The PDK used here is IHP SG13G2 with a modified .lib file: the timing, capacitance and power values were changed, while the .lef, .gds and wire RC files are unchanged. All results below are for the modified .lib, and differ from what the original PDK gives.

File: config.mk
export PLATFORM = ihp-sg13g2
export DESIGN_NAME = booth_precompute_unit
export DESIGN_NICKNAME = d
export VERILOG_FILES = /design/src/rtl/booth_precompute_unit.sv
export SDC_FILE = /design/constraint.sdc
export NUM_CORES = 1
export LEC_CHECK = 0
export BUFFER_PORTS_ARGS = -buffer_cell sg13g2_buf_2
export CAP_MARGIN = 20
export CORE_MARGIN = 20
export CORE_UTILIZATION = 25
export CTS_CLUSTER_SIZE = 4
export DETAILED_ROUTE_END_ITERATION = 12
export GPL_TIMING_DRIVEN = 0
export HOLD_SLACK_MARGIN = 0.15
export LIB_FILES = /design/modified/sg13g2_stdcell_typ_1p20V_25C.lib
export PLACE_DENSITY_LB_ADDON = 0.05
export SLEW_MARGIN = 20
export SYNTH_ARGS = -nofsm -noshare
export SYNTH_HDL_FRONTEND = slang
export SYNTH_SLANG_ARGS = --single-unit
File: constraint.sdc
create_clock -name clk -period 0.95 [get_ports clk]
set_input_delay 0.095 -clock clk [delete_from_list [all_inputs] [get_ports clk]]
set_output_delay 0.095 -clock clk [all_outputs]
set_load 0.02 [all_outputs]
File: src/rtl/booth_precompute_unit.sv
// Booth multiplier front end. It registers the multiplicand multiples (1x, 2x, 3x, 4x) and
// the eight radix-8 booth codes of the multiplier in a two-stage valid/ready pipeline.
module booth_precompute_unit #(
  parameter int LOW_W = 13
) (
  input  logic            clk,
  input  logic            rst,
  input  logic            in_valid,
  output logic            in_ready,
  input  logic [23:0]     a,
  input  logic [23:0]     b,
  output logic            out_valid,
  input  logic            out_ready,
  output logic [23:0]     x,
  output logic [24:0]     x_2,
  output logic [25:0]     x_3,
  output logic [25:0]     x_4,
  output logic [7:0][4:0] BEU_out
);

  localparam int HI_W = 26 - LOW_W;

  logic            s1_valid;
  logic            s2_valid;
  logic [23:0]     s1_a;
  logic [7:0][4:0] s1_code;
  logic [24:0]     s1_x2;
  logic [25:0]     s1_x4;
  logic [LOW_W-1:0] s1_lo;
  logic            s1_cy;

  logic            s2_load;
  logic            in_xfer;
  logic [LOW_W:0]  lo_sum;
  logic [HI_W-1:0] hi_sum;
  logic [24:0]     b_ext;
  logic [7:0][4:0] code_nxt;

  // w = {b[3i+2], b[3i+1], b[3i], b[3i-1]}; returns {sign, 4x, 3x, 2x, x}
  function automatic logic [4:0] booth_code(input logic [3:0] w);
    logic [4:0] c;
    case (w)
      4'b0001, 4'b0010: c = 5'b00001;
      4'b0011, 4'b0100: c = 5'b00010;
      4'b0101, 4'b0110: c = 5'b00100;
      4'b0111:          c = 5'b01000;
      4'b1000:          c = 5'b11000;
      4'b1001, 4'b1010: c = 5'b10100;
      4'b1011, 4'b1100: c = 5'b10010;
      4'b1101, 4'b1110: c = 5'b10001;
      default:          c = 5'b00000;
    endcase
    return c;
  endfunction

  assign s2_load   = s1_valid && (!s2_valid || out_ready);
  assign in_ready  = !rst && (!s1_valid || s2_load);
  assign in_xfer   = in_valid && in_ready;
  assign out_valid = s2_valid;

  always_comb begin
    b_ext  = {b, 1'b0};
    lo_sum = (LOW_W + 1)'(LOW_W'({2'b00, a})) + (LOW_W + 1)'(LOW_W'({1'b0, a, 1'b0}));
    for (int i = 0; i < 8; i++) begin
      code_nxt[i] = booth_code(b_ext[3*i +: 4]);
    end
  end

  // Upper half of 3a finishes in stage 2, using the carry out of the stage-1 low adder.
  assign hi_sum = HI_W'({2'b00, s1_a} >> LOW_W) + HI_W'({1'b0, s1_x2} >> LOW_W) + HI_W'(s1_cy);

  always_ff @(posedge clk) begin
    if (rst) begin
      s1_valid <= 1'b0;
      s2_valid <= 1'b0;
      s1_a     <= '0;
      s1_code  <= '0;
      s1_x2    <= '0;
      s1_x4    <= '0;
      s1_lo    <= '0;
      s1_cy    <= 1'b0;
      x        <= '0;
      x_2      <= '0;
      x_3      <= '0;
      x_4      <= '0;
      BEU_out  <= '0;
    end else begin
      if (in_ready) s1_valid <= in_valid;
      if (in_xfer) begin
        s1_a    <= a;
        s1_code <= code_nxt;
        s1_x2   <= {a, 1'b0};
        s1_x4   <= {a, 2'b00};
        s1_lo   <= lo_sum[LOW_W-1:0];
        s1_cy   <= lo_sum[LOW_W];
      end
      if (s2_load) begin
        s2_valid <= 1'b1;
        x        <= s1_a;
        x_2      <= s1_x2;
        x_3      <= {hi_sum, s1_lo};
        x_4      <= s1_x4;
        BEU_out  <= s1_code;
      end else if (out_ready) begin
        s2_valid <= 1'b0;
      end
    end
  end

endmodule
File: ihp-sg13g2_excerpts/config.mk
# Excerpt of ihp-sg13g2/config.mk
# A value set with ?= is a default, which the design's own settings replace.
export DONT_USE_CELLS += \
sg13g2_lgcp_1 \
sg13g2_sighold \
sg13g2_slgcp_1 \
sg13g2_dfrbp_2
export MIN_ROUTING_LAYER    ?= Metal2
export MAX_ROUTING_LAYER    ?= Metal5
File: ihp-sg13g2_excerpts/tech.lef
# Excerpt of ihp-sg13g2/lef/sg13g2_tech.lef
LAYER Metal1
  TYPE ROUTING ;
  DIRECTION HORIZONTAL ;
  PITCH 0.42 ;
  WIDTH 0.16 ;
END Metal1
LAYER Metal2
  TYPE ROUTING ;
  DIRECTION VERTICAL ;
  PITCH 0.48 ;
  WIDTH 0.20 ;
END Metal2
LAYER Metal3
  TYPE ROUTING ;
  DIRECTION HORIZONTAL ;
  PITCH 0.42 ;
  WIDTH 0.20 ;
END Metal3
LAYER Metal4
  TYPE ROUTING ;
  DIRECTION VERTICAL ;
  PITCH 0.48 ;
  WIDTH 0.20 ;
END Metal4
LAYER Metal5
  TYPE ROUTING ;
  DIRECTION HORIZONTAL ;
  PITCH 0.42 ;
  WIDTH 0.20 ;
END Metal5
# Excerpt of ihp-sg13g2/lef/sg13g2_stdcell.lef
SITE CoreSite
  CLASS CORE ;
  SIZE 0.48 BY 3.78 ;
END CoreSite
File: ihp-sg13g2_excerpts/setRC.tcl
# Excerpt of ihp-sg13g2/setRC.tcl
# Resistance in kohm and capacitance in pF, per um of wire. Final timing uses extracted values instead.
set_layer_rc -layer Metal2 -resistance 2.53519E-03 -capacitance 1.69121E-04
set_layer_rc -layer Metal3 -resistance 1.54329E-03 -capacitance 1.82832E-04
set_layer_rc -layer Metal4 -resistance 6.31424E-04 -capacitance 1.66454E-04
set_layer_rc -layer Metal5 -resistance 6.84051E-04 -capacitance 8.57431E-05
set_wire_rc -signal -resistance 2.07259E-03 -capacitance 1.73072E-04
set_wire_rc -clock -resistance 2.48603E-03 -capacitance 1.44812E-04
File: ihp-sg13g2_excerpts/modified/cells.lib
/* Modified .lib (not the original IHP SG13G2 values) */
/* An excerpt, not the whole library; the values are the modified ones that the flow read. Cells:
   for some kinds of gate, the type with the most instances after synthesis. Some cells of the worst
   setup path after layout are included. Some of that path's arcs have their delay table, with only
   the index points near the path's slews and loads. Of an arc's conditions, only those that set its
   delay on the path are kept. Further tables are examples, with their first few index points only.
   Everything else is left out. */
/* /design/modified/sg13g2_stdcell_typ_1p20V_25C.lib (modified) */
library (sg13g2_stdcell_typ_1p20V_25C) {
  delay_model : table_lookup;
  capacitive_load_unit (1,pf);
  leakage_power_unit : "1pW";
  time_unit : "1ns";
  voltage_unit : "1V";
  nom_voltage : 1.2;
  power_lut_template (POWER_7x7ds1) {
    variable_1 : input_transition_time;
    variable_2 : total_output_net_capacitance;
  }
  lu_table_template (TIMING_DELAY_7x7ds1) {
    variable_1 : input_net_transition;
    variable_2 : total_output_net_capacitance;
  }
  power_lut_template (passive_POWER_7x1ds1) {
    variable_1 : input_transition_time;
  }
  cell (sg13g2_a21oi_1) {
    area : 9.072;
    cell_leakage_power : 69.831;
    pin (Y) {
      direction : "output";
      function : "!((A1*A2)+B1)";
      max_capacitance : 0.3;
      internal_power () {
        related_pin : "B1";
        rise_power (POWER_7x7ds1) {
          index_1 ("0.0186, 0.0966, 0.174");
          index_2 ("0.001, 0.0234, 0.039");
          values ( \
            "0.00174178, 0.0020893, 0.00205724", \
            "0.00169561, 0.00189601, 0.00193331", \
            "0.00181521, 0.00183655, 0.00188277" \
          );
        }
      }
    }
    pin (A1) {
      direction : "input";
      capacitance : 0.00217002;
    }
    pin (A2) {
      direction : "input";
      capacitance : 0.00219563;
    }
    pin (B1) {
      direction : "input";
      capacitance : 0.00207237;
    }
  }
  cell (sg13g2_a22oi_1) {
    area : 10.8486;
    pin (Y) {
      direction : "output";
      function : "!((A1*A2)+(B1*B2))";
      max_capacitance : 0.3;
      timing () {
        related_pin : "B1";
        timing_sense : negative_unate;
        timing_type : combinational;
        when : "(A1 * !A2)";
        cell_rise (TIMING_DELAY_7x7ds1) {
          index_1 ("0.0186, 0.0966, 0.174");
          index_2 ("0.001, 0.0234, 0.039");
          values ( \
            "0.0547317, 0.181714, 0.268307", \
            "0.0840899, 0.216218, 0.303079", \
            "0.104115, 0.249249, 0.33681" \
          );
        }
      }
    }
    pin (A1) {
      direction : "input";
      capacitance : 0.0022346;
    }
    pin (A2) {
      direction : "input";
      capacitance : 0.0022289;
    }
    pin (B1) {
      direction : "input";
      capacitance : 0.00218727;
    }
    pin (B2) {
      direction : "input";
      capacitance : 0.00217108;
    }
  }
  cell (sg13g2_and2_1) {
    area : 9.072;
    cell_leakage_power : 132.106;
    pin (X) {
      direction : "output";
      function : "(A*B)";
      max_capacitance : 0.3;
      timing () {
        related_pin : "A";
        timing_sense : positive_unate;
        timing_type : combinational;
        cell_rise (TIMING_DELAY_7x7ds1) {
          index_1 ("0.0186, 0.0966, 0.174");
          index_2 ("0.001, 0.0234");
          values ( \
            "0.0755791, 0.153993", \
            "0.112275, 0.191799", \
            "0.136357, 0.216822" \
          );
        }
      }
    }
    pin (A) {
      direction : "input";
      capacitance : 0.00167809;
    }
    pin (B) {
      direction : "input";
      capacitance : 0.00167384;
    }
  }
  cell (sg13g2_buf_1) {
    area : 7.2576;
    cell_leakage_power : 59.5712;
    pin (X) {
      direction : "output";
      function : "A";
      max_capacitance : 0.3;
      timing () {
        related_pin : "A";
        timing_sense : positive_unate;
        timing_type : combinational;
        cell_rise (TIMING_DELAY_7x7ds1) {
          index_1 ("0.0186, 0.0966, 0.174");
          index_2 ("0.001, 0.0234");
          values ( \
            "0.0482099, 0.111856", \
            "0.0804851, 0.144751", \
            "0.100674, 0.165656" \
          );
        }
      }
    }
    pin (A) {
      direction : "input";
      capacitance : 0.00169754;
    }
  }
  cell (sg13g2_buf_2) {
    area : 9.072;
    pin (X) {
      direction : "output";
      function : "A";
      max_capacitance : 0.6;
      timing () {
        related_pin : "A";
        timing_sense : positive_unate;
        timing_type : combinational;
        cell_rise (TIMING_DELAY_7x7ds1) {
          index_1 ("0.0186, 0.0966");
          index_2 ("0.001, 0.0468");
          values ( \
            "0.0543863, 0.122416", \
            "0.0907031, 0.159781" \
          );
        }
      }
    }
    pin (A) {
      direction : "input";
      capacitance : 0.00196444;
    }
  }
  cell (sg13g2_dfrbpq_1) {
    area : 48.9888;
    cell_leakage_power : 398.202;
    pin (Q) {
      direction : "output";
      function : "IQ";
      max_capacitance : 0.3;
    }
    pin (CLK) {
      direction : "input";
      capacitance : 0.00246502;
      internal_power () {
        rise_power (passive_POWER_7x1ds1) {
          index_1 ("0.0186, 0.0966");
          values ( \
            "0.0115991, 0.0111935" \
          );
        }
      }
    }
    pin (D) {
      direction : "input";
      capacitance : 0.00126346;
    }
    pin (RESET_B) {
      direction : "input";
      capacitance : 0.00452713;
    }
    ff (IQ,IQN) {
      clear : "RESET_B'";
      clocked_on : "CLK";
      next_state : "D";
    }
  }
  cell (sg13g2_dfrbpq_2) {
    area : 50.8032;
    pin (Q) {
      direction : "output";
      function : "IQ";
      max_capacitance : 0.6;
      timing () {
        related_pin : "CLK";
        timing_sense : non_unate;
        timing_type : rising_edge;
        cell_rise (TIMING_DELAY_7x7ds1) {
          index_1 ("0.0186, 0.0966");
          index_2 ("0.001, 0.0468, 0.078");
          values ( \
            "0.117235, 0.167471, 0.197963", \
            "0.14352, 0.193749, 0.224218" \
          );
        }
      }
    }
    pin (CLK) {
      direction : "input";
      capacitance : 0.00247336;
    }
    pin (D) {
      direction : "input";
      capacitance : 0.00126672;
    }
    pin (RESET_B) {
      direction : "input";
      capacitance : 0.00456634;
    }
    ff (IQ,IQN) {
      clear : "RESET_B'";
      clocked_on : "CLK";
      next_state : "D";
    }
  }
  cell (sg13g2_inv_1) {
    area : 5.4432;
    cell_leakage_power : 30.8716;
    pin (Y) {
      direction : "output";
      function : "!(A)";
      max_capacitance : 0.3;
      timing () {
        related_pin : "A";
        timing_sense : negative_unate;
        timing_type : combinational;
        cell_rise (TIMING_DELAY_7x7ds1) {
          index_1 ("0.0186, 0.0966, 0.174");
          index_2 ("0.001, 0.0234, 0.039");
          values ( \
            "0.0170687, 0.0704644, 0.106354", \
            "0.0330617, 0.105725, 0.143044", \
            "0.0410512, 0.133655, 0.175327" \
          );
        }
      }
    }
    pin (A) {
      direction : "input";
      capacitance : 0.00235131;
    }
  }
  cell (sg13g2_mux2_1) {
    area : 18.144;
    cell_leakage_power : 135.486;
    pin (X) {
      direction : "output";
      function : "(!S*A0)+(S*A1)";
      max_capacitance : 0.3;
      timing () {
        related_pin : "S";
        timing_sense : negative_unate;
        timing_type : combinational;
        when : "(A0 * !A1)";
        cell_fall (TIMING_DELAY_7x7ds1) {
          index_1 ("0.0966, 0.174");
          index_2 ("0.001, 0.0234");
          values ( \
            "0.156513, 0.216577", \
            "0.175872, 0.235829" \
          );
        }
      }
    }
    pin (A0) {
      direction : "input";
      capacitance : 0.00258591;
    }
    pin (A1) {
      direction : "input";
      capacitance : 0.00268269;
    }
    pin (S) {
      direction : "input";
      capacitance : 0.00469679;
    }
  }
  cell (sg13g2_nand2_1) {
    area : 7.2576;
    cell_leakage_power : 57.6844;
    pin (Y) {
      direction : "output";
      function : "!(A*B)";
      max_capacitance : 0.3;
      internal_power () {
        related_pin : "B";
        rise_power (POWER_7x7ds1) {
          index_1 ("0.0186, 0.0966, 0.174");
          index_2 ("0.001, 0.0234, 0.039");
          values ( \
            "0.00143861, 0.00154742, 0.00152922", \
            "0.00132611, 0.00144703, 0.00145086", \
            "0.0014119, 0.00140155, 0.00142892" \
          );
        }
      }
    }
    pin (A) {
      direction : "input";
      capacitance : 0.00285707;
    }
    pin (B) {
      direction : "input";
      capacitance : 0.00294834;
    }
  }
  cell (sg13g2_nand4_1) {
    area : 10.8864;
    pin (Y) {
      direction : "output";
      function : "!(A*B*C*D)";
      max_capacitance : 0.3;
      timing () {
        related_pin : "B";
        timing_sense : negative_unate;
        timing_type : combinational;
        cell_fall (TIMING_DELAY_7x7ds1) {
          index_1 ("0.0186, 0.0966");
          index_2 ("0.001, 0.0234, 0.039");
          values ( \
            "0.0826189, 0.28907, 0.430977", \
            "0.112641, 0.326221, 0.468824" \
          );
        }
      }
    }
    pin (A) {
      direction : "input";
      capacitance : 0.00284232;
    }
    pin (B) {
      direction : "input";
      capacitance : 0.00298024;
    }
    pin (C) {
      direction : "input";
      capacitance : 0.00299878;
    }
    pin (D) {
      direction : "input";
      capacitance : 0.00296935;
    }
  }
  cell (sg13g2_nor2_1) {
    area : 7.2576;
    cell_leakage_power : 71.3142;
    pin (Y) {
      direction : "output";
      function : "!(A+B)";
      max_capacitance : 0.3;
      timing () {
        related_pin : "A";
        timing_sense : negative_unate;
        timing_type : combinational;
        cell_rise (TIMING_DELAY_7x7ds1) {
          index_1 ("0.0186, 0.0966, 0.174");
          index_2 ("0.001, 0.0234, 0.039");
          values ( \
            "0.0285246, 0.117584, 0.178633", \
            "0.0446152, 0.138747, 0.200002", \
            "0.0533582, 0.157213, 0.21925" \
          );
        }
      }
    }
    pin (A) {
      direction : "input";
      capacitance : 0.00240214;
    }
    pin (B) {
      direction : "input";
      capacitance : 0.00230606;
    }
  }
  cell (sg13g2_o21ai_1) {
    area : 9.072;
    cell_leakage_power : 91.1808;
    pin (Y) {
      direction : "output";
      function : "!((A1+A2)*B1)";
      max_capacitance : 0.3;
      timing () {
        related_pin : "B1";
        timing_sense : negative_unate;
        timing_type : combinational;
        when : "(!A1 * A2)";
        cell_rise (TIMING_DELAY_7x7ds1) {
          index_1 ("0.0186, 0.0966, 0.174");
          index_2 ("0.001, 0.0234");
          values ( \
            "0.0272598, 0.108018", \
            "0.0519917, 0.153146", \
            "0.0650128, 0.190788" \
          );
        }
      }
    }
    pin (A1) {
      direction : "input";
      capacitance : 0.00276467;
    }
    pin (A2) {
      direction : "input";
      capacitance : 0.00273929;
    }
    pin (B1) {
      direction : "input";
      capacitance : 0.0026319;
    }
  }
  cell (sg13g2_or2_1) {
    area : 9.072;
    cell_leakage_power : 81.5754;
    pin (X) {
      direction : "output";
      function : "(A+B)";
      max_capacitance : 0.3;
      timing () {
        related_pin : "A";
        timing_sense : positive_unate;
        timing_type : combinational;
        cell_rise (TIMING_DELAY_7x7ds1) {
          index_1 ("0.0186, 0.0966, 0.174");
          index_2 ("0.001, 0.0234");
          values ( \
            "0.0417114, 0.0905323", \
            "0.0692125, 0.118421", \
            "0.0869478, 0.136799" \
          );
        }
      }
    }
    pin (A) {
      direction : "input";
      capacitance : 0.00234531;
    }
    pin (B) {
      direction : "input";
      capacitance : 0.00218226;
    }
  }
  cell (sg13g2_tiehi) {
    area : 7.2576;
    cell_leakage_power : 37.743;
    pin (L_HI) {
      direction : "output";
      function : "1";
    }
  }
  cell (sg13g2_xnor2_1) {
    area : 14.5152;
    cell_leakage_power : 114.913;
    pin (Y) {
      direction : "output";
      function : "!(A^B)";
      max_capacitance : 0.3;
      timing () {
        related_pin : "A";
        timing_sense : non_unate;
        timing_type : combinational;
        cell_rise (TIMING_DELAY_7x7ds1) {
          index_1 ("0.0186, 0.0966");
          index_2 ("0.001, 0.0234, 0.039");
          values ( \
            "0.0359014, 0.123034, 0.182389", \
            "0.0540789, 0.144265, 0.20386" \
          );
        }
      }
    }
    pin (A) {
      direction : "input";
      capacitance : 0.00517205;
    }
    pin (B) {
      direction : "input";
      capacitance : 0.00468125;
    }
  }
}
Results with the modified .lib:
### Word-level counts from Yosys, hierarchy flattened

Memories as Yosys holds them, arrays and structs flattened. A register that Yosys moved wholly into a read port is not among the register bits.
Index checks and enable logic that the tools add are counted.

| cells by class | value |
|---|---|
| add/subtract/negate cells | 3 |
| multiplexer cells | 3 |
| reductions and logical operators | 9 |
| eq/ne operators | 7 |

Operators with widths:

| cell | count |
|---|---|
| 5-bit case mux with 7 select lines | 1 |
| 13-bit by 13-bit adder with 14-bit output | 1 |
| 11-bit by 12-bit adder with 13-bit output | 1 |
| 13-bit by 1-bit adder with 13-bit output | 1 |
| 3-bit equality test, second input constant | 4 |
| 3-bit by 2-bit equality test with 1-bit output, second input constant | 2 |
| 3-bit by 1-bit equality test with 1-bit output, second input constant | 1 |
| 1-bit logical AND | 3 |
| 1-bit zero test | 3 |
| 1-bit logical OR | 2 |
| 1-bit two-way mux | 2 |
| 2-bit nonzero test | 1 |

| storage, ports and cells | value |
|---|---|
| logic and storage cells | 45 |
| input bits | 52 |
| flip-flop bits (word level) | 135 |
| memories | 7 |
| memory bits (read-only) | 560 |

Memories:

| name | depth | bits a word | rd ports | clocked after memory_dff | wr ports | line | source |
|---|---|---|---|---|---|---|---|
| (name not given) | 16 | 5 | 1 | 1 | 0 | 42 | `case (w)` |
| (name not given) | 16 | 5 | 1 | 1 | 0 | 42 |  |
| (name not given) | 16 | 5 | 1 | 1 | 0 | 42 |  |
| (name not given) | 16 | 5 | 1 | 1 | 0 | 42 |  |
| (name not given) | 16 | 5 | 1 | 1 | 0 | 42 |  |
| (name not given) | 16 | 5 | 1 | 1 | 0 | 42 |  |
| 1 more memories | -- | -- | -- | -- | -- | -- |  |

### Longest topological paths before layout

| logic depth | value |
|---|---|
| depth in word-level cells | 6 |
| gate-level depth with buffers | 8 |

### Worst setup path after synthesis

No wires, ideal clock.

| timing | value |
|---|---|
| path kind | register -> register |
| from | register s2_valid, in the netlist out_valid |
| to | register s1_x4[6] |
| setup time | 89 ps |
| setup slack | 34 ps |
| arrival | 826 ps |
| data required time | 861 ps |
| cell stages (with the launch flop) | 9 |
| cells stage by stage | dfrbpq_1 nor2b_1 a21oi_2 and2_1 buf_8 buf_8 buf_2 nand2_1 o21ai_1 |

| between the ends | value |
|---|---|
| cells in the longest elaborated chain, start to end | 6 |

RTL lines:

| what | line | source |
|---|---|---|
| start, declared | 24 | `logic s2_valid;` |
| start signal, assigned | 75 | `s2_valid <= 1'b0;` |
| start signal, assigned | 98 | `s2_valid <= 1'b1;` |
| start signal, assigned | 105 | `s2_valid <= 1'b0;` |
| 1-bit zero test | 56 | `assign s2_load = s1_valid && (!s2_valid \|\| out_ready);` |
| 1-bit logical OR | 56 |  |
| 1-bit logical AND | 56 |  |
| 1-bit logical OR | 57 | `assign in_ready = !rst && (!s1_valid \|\| s2_load);` |
| 1-bit logical AND | 57 |  |
| named net in_ready | 9 | `output logic in_ready,` |
| 1-bit logical AND | 58 | `assign in_xfer = in_valid && in_ready;` |
| end signal, assigned | 93 | `s1_x4 <= {a, 2'b00};` |
| end, declared | 28 | `logic [25:0] s1_x4;` |

The timed path passes the listed nets, and every way through them passes these cells.
A chain may end at the register's enable or synchronous reset.

### Cells and area after synthesis, for the excerpt's cell types

Instances and area:

| cell type | count | area of all instances (um^2) |
|---|---|---|
| nand2_1 | 243 | 1763.6 |
| dfrbpq_1 | 168 | 8230.1 |
| a21oi_1 | 134 | 1215.6 |
| buf_1 | 109 | 791.1 |
| o21ai_1 | 61 | 553.4 |
| nor2_1 | 51 | 370.1 |
| buf_2 | 28 | 254.0 |
| xnor2_1 | 22 | 319.3 |
| a22oi_1 | 12 | 130.2 |
| inv_1 | 11 | 59.9 |
| nand4_1 | 7 | 76.2 |
| mux2_1 | 6 | 108.9 |
| or2_1 | 6 | 54.4 |
| and2_1 | 3 | 27.2 |
| tiehi | 1 | 7.3 |
| other types (21) | 172 | 2030.3 |
| all cells | 1034 | 15991.7 |

### Slew, load and delay along the final worst setup path

Loads are pin plus wire capacitance. Wire resistance can move a delay away from a plain table lookup.

| start of the path | value |
|---|---|
| path kind | register -> register |
| clock arrival at the launching flip-flop | 0.3254 ns |

Arcs:

| cell type | timing arc | edge in and out | input wire delay (ns) | input slew (ns) | load (pF) | cell delay (ns) | arrival at the output (ns) |
|---|---|---|---|---|---|---|---|
| dfrbpq_2 | CLK -> Q | rise -> rise | 0.0000 | 0.0278 | 0.0096 | 0.1298 | 0.4552 |
| buf_1 | A -> X | rise -> rise | 0.0000 | 0.0239 | 0.0062 | 0.0651 | 0.5203 |
| o21ai_1 | A2 -> Y | rise -> fall | 0.0001 | 0.0333 | 0.0031 | 0.0548 | 0.5752 |
| a22oi_1 | B1 -> Y | fall -> rise | 0.0000 | 0.0450 | 0.0037 | 0.0801 | 0.6553 |
| buf_2 | A -> X | rise -> rise | 0.0000 | 0.0706 | 0.0142 | 0.0984 | 0.7537 |
| nand4_1 | B -> Y | rise -> fall | 0.0001 | 0.0398 | 0.0050 | 0.1278 | 0.8816 |
| a22oi_1 | B1 -> Y | fall -> rise | 0.0000 | 0.1072 | 0.0124 | 0.1547 | 1.0364 |
| mux2_1 | S -> X | rise -> fall | 0.0002 | 0.1385 | 0.0043 | 0.1758 | 1.2124 |
| o21ai_1 | B1 -> Y | fall -> rise | 0.0000 | 0.0359 | 0.0030 | 0.0402 | 1.2526 |

| end of the path | value |
|---|---|
| arrival | 1.2526 ns |
| data required time | 1.1838 ns |
| setup slack | -0.0689 ns |

Results with the modified .lib:
==> flow_summary.toml <==
[outcome]
status = "finished, violations left"
failed_checks = "max-fanout violations, negative setup slack"

[layout]
layout_commonest_cell = "buf_2"
multiInputGateArea_um2 = 6750
finalNetCount = 1662
area_delta_synth_final_pct = 56.3
utilization_pct = 39.7
antenna_cells_inserted = 0
fin_cells = 1616
n_fill_cell = 4030
drive_gt1_share_pct = 28.7
seqCellArea_um2 = 8240
layout_common_cells = "194 x buf_2, 190 x nand2_1, 168 x tiehi, 162 x dfrbpq_1, 135 x buf_1"

[synth]
ys_ff_latch = 168
ys_seq_area_share_pct = 51.5
synth_cell_type_count = 36
synth_area_um2 = 16000
synthCells = 1034
syn_avg_cell_area_um2 = 15.5
ys_warn_count = 1

[min_path]
min_path_type = "primary input to register"

[global_routing]
grt_pass1_vias = 8787
gr-usage-metal3_pct = 13.0
grt_usage_pct = 7.37
top_usage_layer = "Metal2"
grt_pass1_wl_um = 69300
antenna_found_initial = 0
grt-ovfl-total = 0
gr-usage-metal2_pct = 16.8
grt_use_metal4_pct = 0
grt_start_max_net_pins = 17

[timing]
finalClockSkew_ns = 0.00957
hold_ws_ns = 0.159
worstMarginPinSlew_ns = 0.255
final.setup.worst_slack_ns = -0.0689
max_slew_margin_pct = 89.8
min_period_ns = 1.02
hold_violations = 0
rsz0062_at_grt = "true"
drv_fanout = 1
finalSetupViolCount = 17
period_share_pct = 107
drv_slew = 0
fmax_mhz = 981

[clock_tree]
clkSinkCount = 168
clkLatencyLatePin_ns = 0.33
max-clock-path-buffers = 3
tritoncts = "built"
cts_max_level = 5
cts_inserted_buffers = 49
cts_root_buf = "buf_8"
clkTransAtPathRegs_ns = 0.03

[floorplanning]
die_height_um = 293
pin_count = 195
n_tap_cell = 0
start_util_pct = 25.4
die-area_um2 = 85800
core_area_um2 = 63000
die_w_um = 293
rows = 66

[setup_path]
cp-start-kind = "register"
crit_path_max_fanout = 4
critPathCaptureType = "register"
timing_worst_setup_path_type = "register to register"
worstPathArrival_ns = 1.25
required_ns = 1.18

[drt]
wl_per_cell_um = 29.9
wl_um = 48300
viasPerCell = 5.08
vias = 8208
drc = 0
first_pass_iters = 4
ant_nets = 0
drt_iter0_drc = 242

[power_and_ir_drop]
swShare_pct = 16.8
p_clk_share_pct = 36.3
vdd_drop_max_uv = 13400
p_per_area_nw_per_um2 = 816
switching_power_mw = 3.43
p_leak_nw = 1650
p_comb_share_pct = 11.8
power.internal_mw = 17.0
pwr-share-seq_pct = 51.9

[placement]
port_buffers = 166
dpl_worst_slack_ns = -0.923
dp_hpwl_um = 36800
place_congestion = 0.507
dp.cells = 1436

[run]
drv_cap = 0
## synth_stat cells
master | instances | area share (%)
mux2_1 | 6 | 0.68
inv_1 | 11 | 0.37
xor2_1 | 15 | 1.4
or2_2 | 3 | 0.20
buf_1 | 109 | 4.9
or3_1 | 2 | 0.16
a21o_1 | 13 | 1.0
or4_1 | 1 | 0.091
nand3_1 | 51 | 2.9
a22oi_1 | 12 | 0.81
and4_1 | 2 | 0.18
or2_1 | 6 | 0.34
dfrbpq_1 | 168 | 51
xnor2_1 | 22 | 2.0
buf_4 | 2 | 0.18
and2_1 | 3 | 0.17
a221oi_1 | 3 | 0.27
inv_2 | 1 | 0.045
nand3b_1 | 22 | 1.7
nor4_1 | 1 | 0.068
nor2b_1 | 15 | 0.85
nand2b_1 | 6 | 0.34
nand4_1 | 7 | 0.48
a21oi_1 | 134 | 7.6
and3_1 | 1 | 0.079
tielo | 1 | 0.045
inv_4 | 1 | 0.068
nor3_1 | 16 | 0.91
o21ai_1 | 61 | 3.5
a21oi_2 | 2 | 0.18
nor2_2 | 1 | 0.068
nand2_1 | 243 | 11
nor2_1 | 51 | 2.3
buf_8 | 13 | 1.9
tiehi | 1 | 0.045
buf_2 | 28 | 1.6
## layout make-up
type / count / area share, %
clock buffers: 49 / 6.02
inverters: 13 / 0.319
tie cells: 171 / 4.96
multi-input cells: 699 / 27.0
clock inverters: 8 / 0.174
plain buffers: 148 / 8.15
flip-flops and latches: 168 / 33.0
repair buffers: 360 / 20.4
## timing repair
| item | CTS | global route |
|---|---|---|
| hold buffers | 79 | 1 |
| resized for setup | 222 | 172 |
| setup endpoints to repair | 161 | 139 |
| pin swaps | 41 | 82 |
| setup buffers | 27 | 29 |
| hold endpoints to repair | 79 | 2 |
## state kept, by name, indices dropped and copies added (netlist names)
name	flops
BEU_out	40
s1_code	40
x_3	26
s1_x4	23
x_4	23
s1_lo	13
out_valid	1
s1_cy	1
s1_valid	1
## final timing paths
path,startpoint,to,slack [ns],cells past startpoint
max,s1_x4[14],x_3[20],-0.07,8
min,a[4],s1_lo[5],0.16,6
min reg2reg,s1_code[23],s1_code[23],0.20,2
max reg2reg,s1_x4[14],x_3[20],-0.07,8
## worst max-delay path, stage by stage, from the launching register on
cell and delay, ns:
dfrbpq_2 0.13, buf_1 0.07, o21ai_1 0.05, a22oi_1 0.08, buf_2 0.10, nand4_1 0.13
a22oi_1 0.15, mux2_1 0.18, o21ai_1 0.04
## logic make-up (layout without fill, tap and decap cells)
kind of cell / Yosys count / after routing / share of synthesized area (%)
xor gates and xnor gates: 37 / 37 / 3.36
buffers and inverters: 165 / 578 / 9.12
muxes: 6 / 6 / 0.681
and+or+nand+nor: 431 / 431 / 21.9
other: 2 / 171 / 0.0908
AOI/OAI and AO/OA: 225 / 225 / 13.4
DFF: 168 / 168 / 51.5
## layer usage
layer / vias up / wire [um]
Metal4: 0 / 314
Metal1: 4508 / -
Metal5: - / 0
Metal3: 48 / 23000
Metal2: 3652 / 25000
## through the flow
step	power, mW	instance area [um^2]	setup TNS, ns
after floorplan	11.5	17200	0
after global placement	12.1	18700	-22.00
after detailed placement	12.2	19200	-79.84
after CTS	20.3	23700	-1.89
after global routing	21.1	25000	-3.24
final	20.4	25000	-0.398
## power groups by stage
stage                     registers [mW]  logic (mW)  clock network, mW
after floorplan                     10.7       0.875                  0
after global placement              10.6        1.46                  0
after detailed placement            10.6        1.56                  0
after CTS                           10.6        2.19               7.56
after global routing                10.6        2.63               7.89
final                               10.6        2.42               7.41
(Power assumes the default switching activity.)
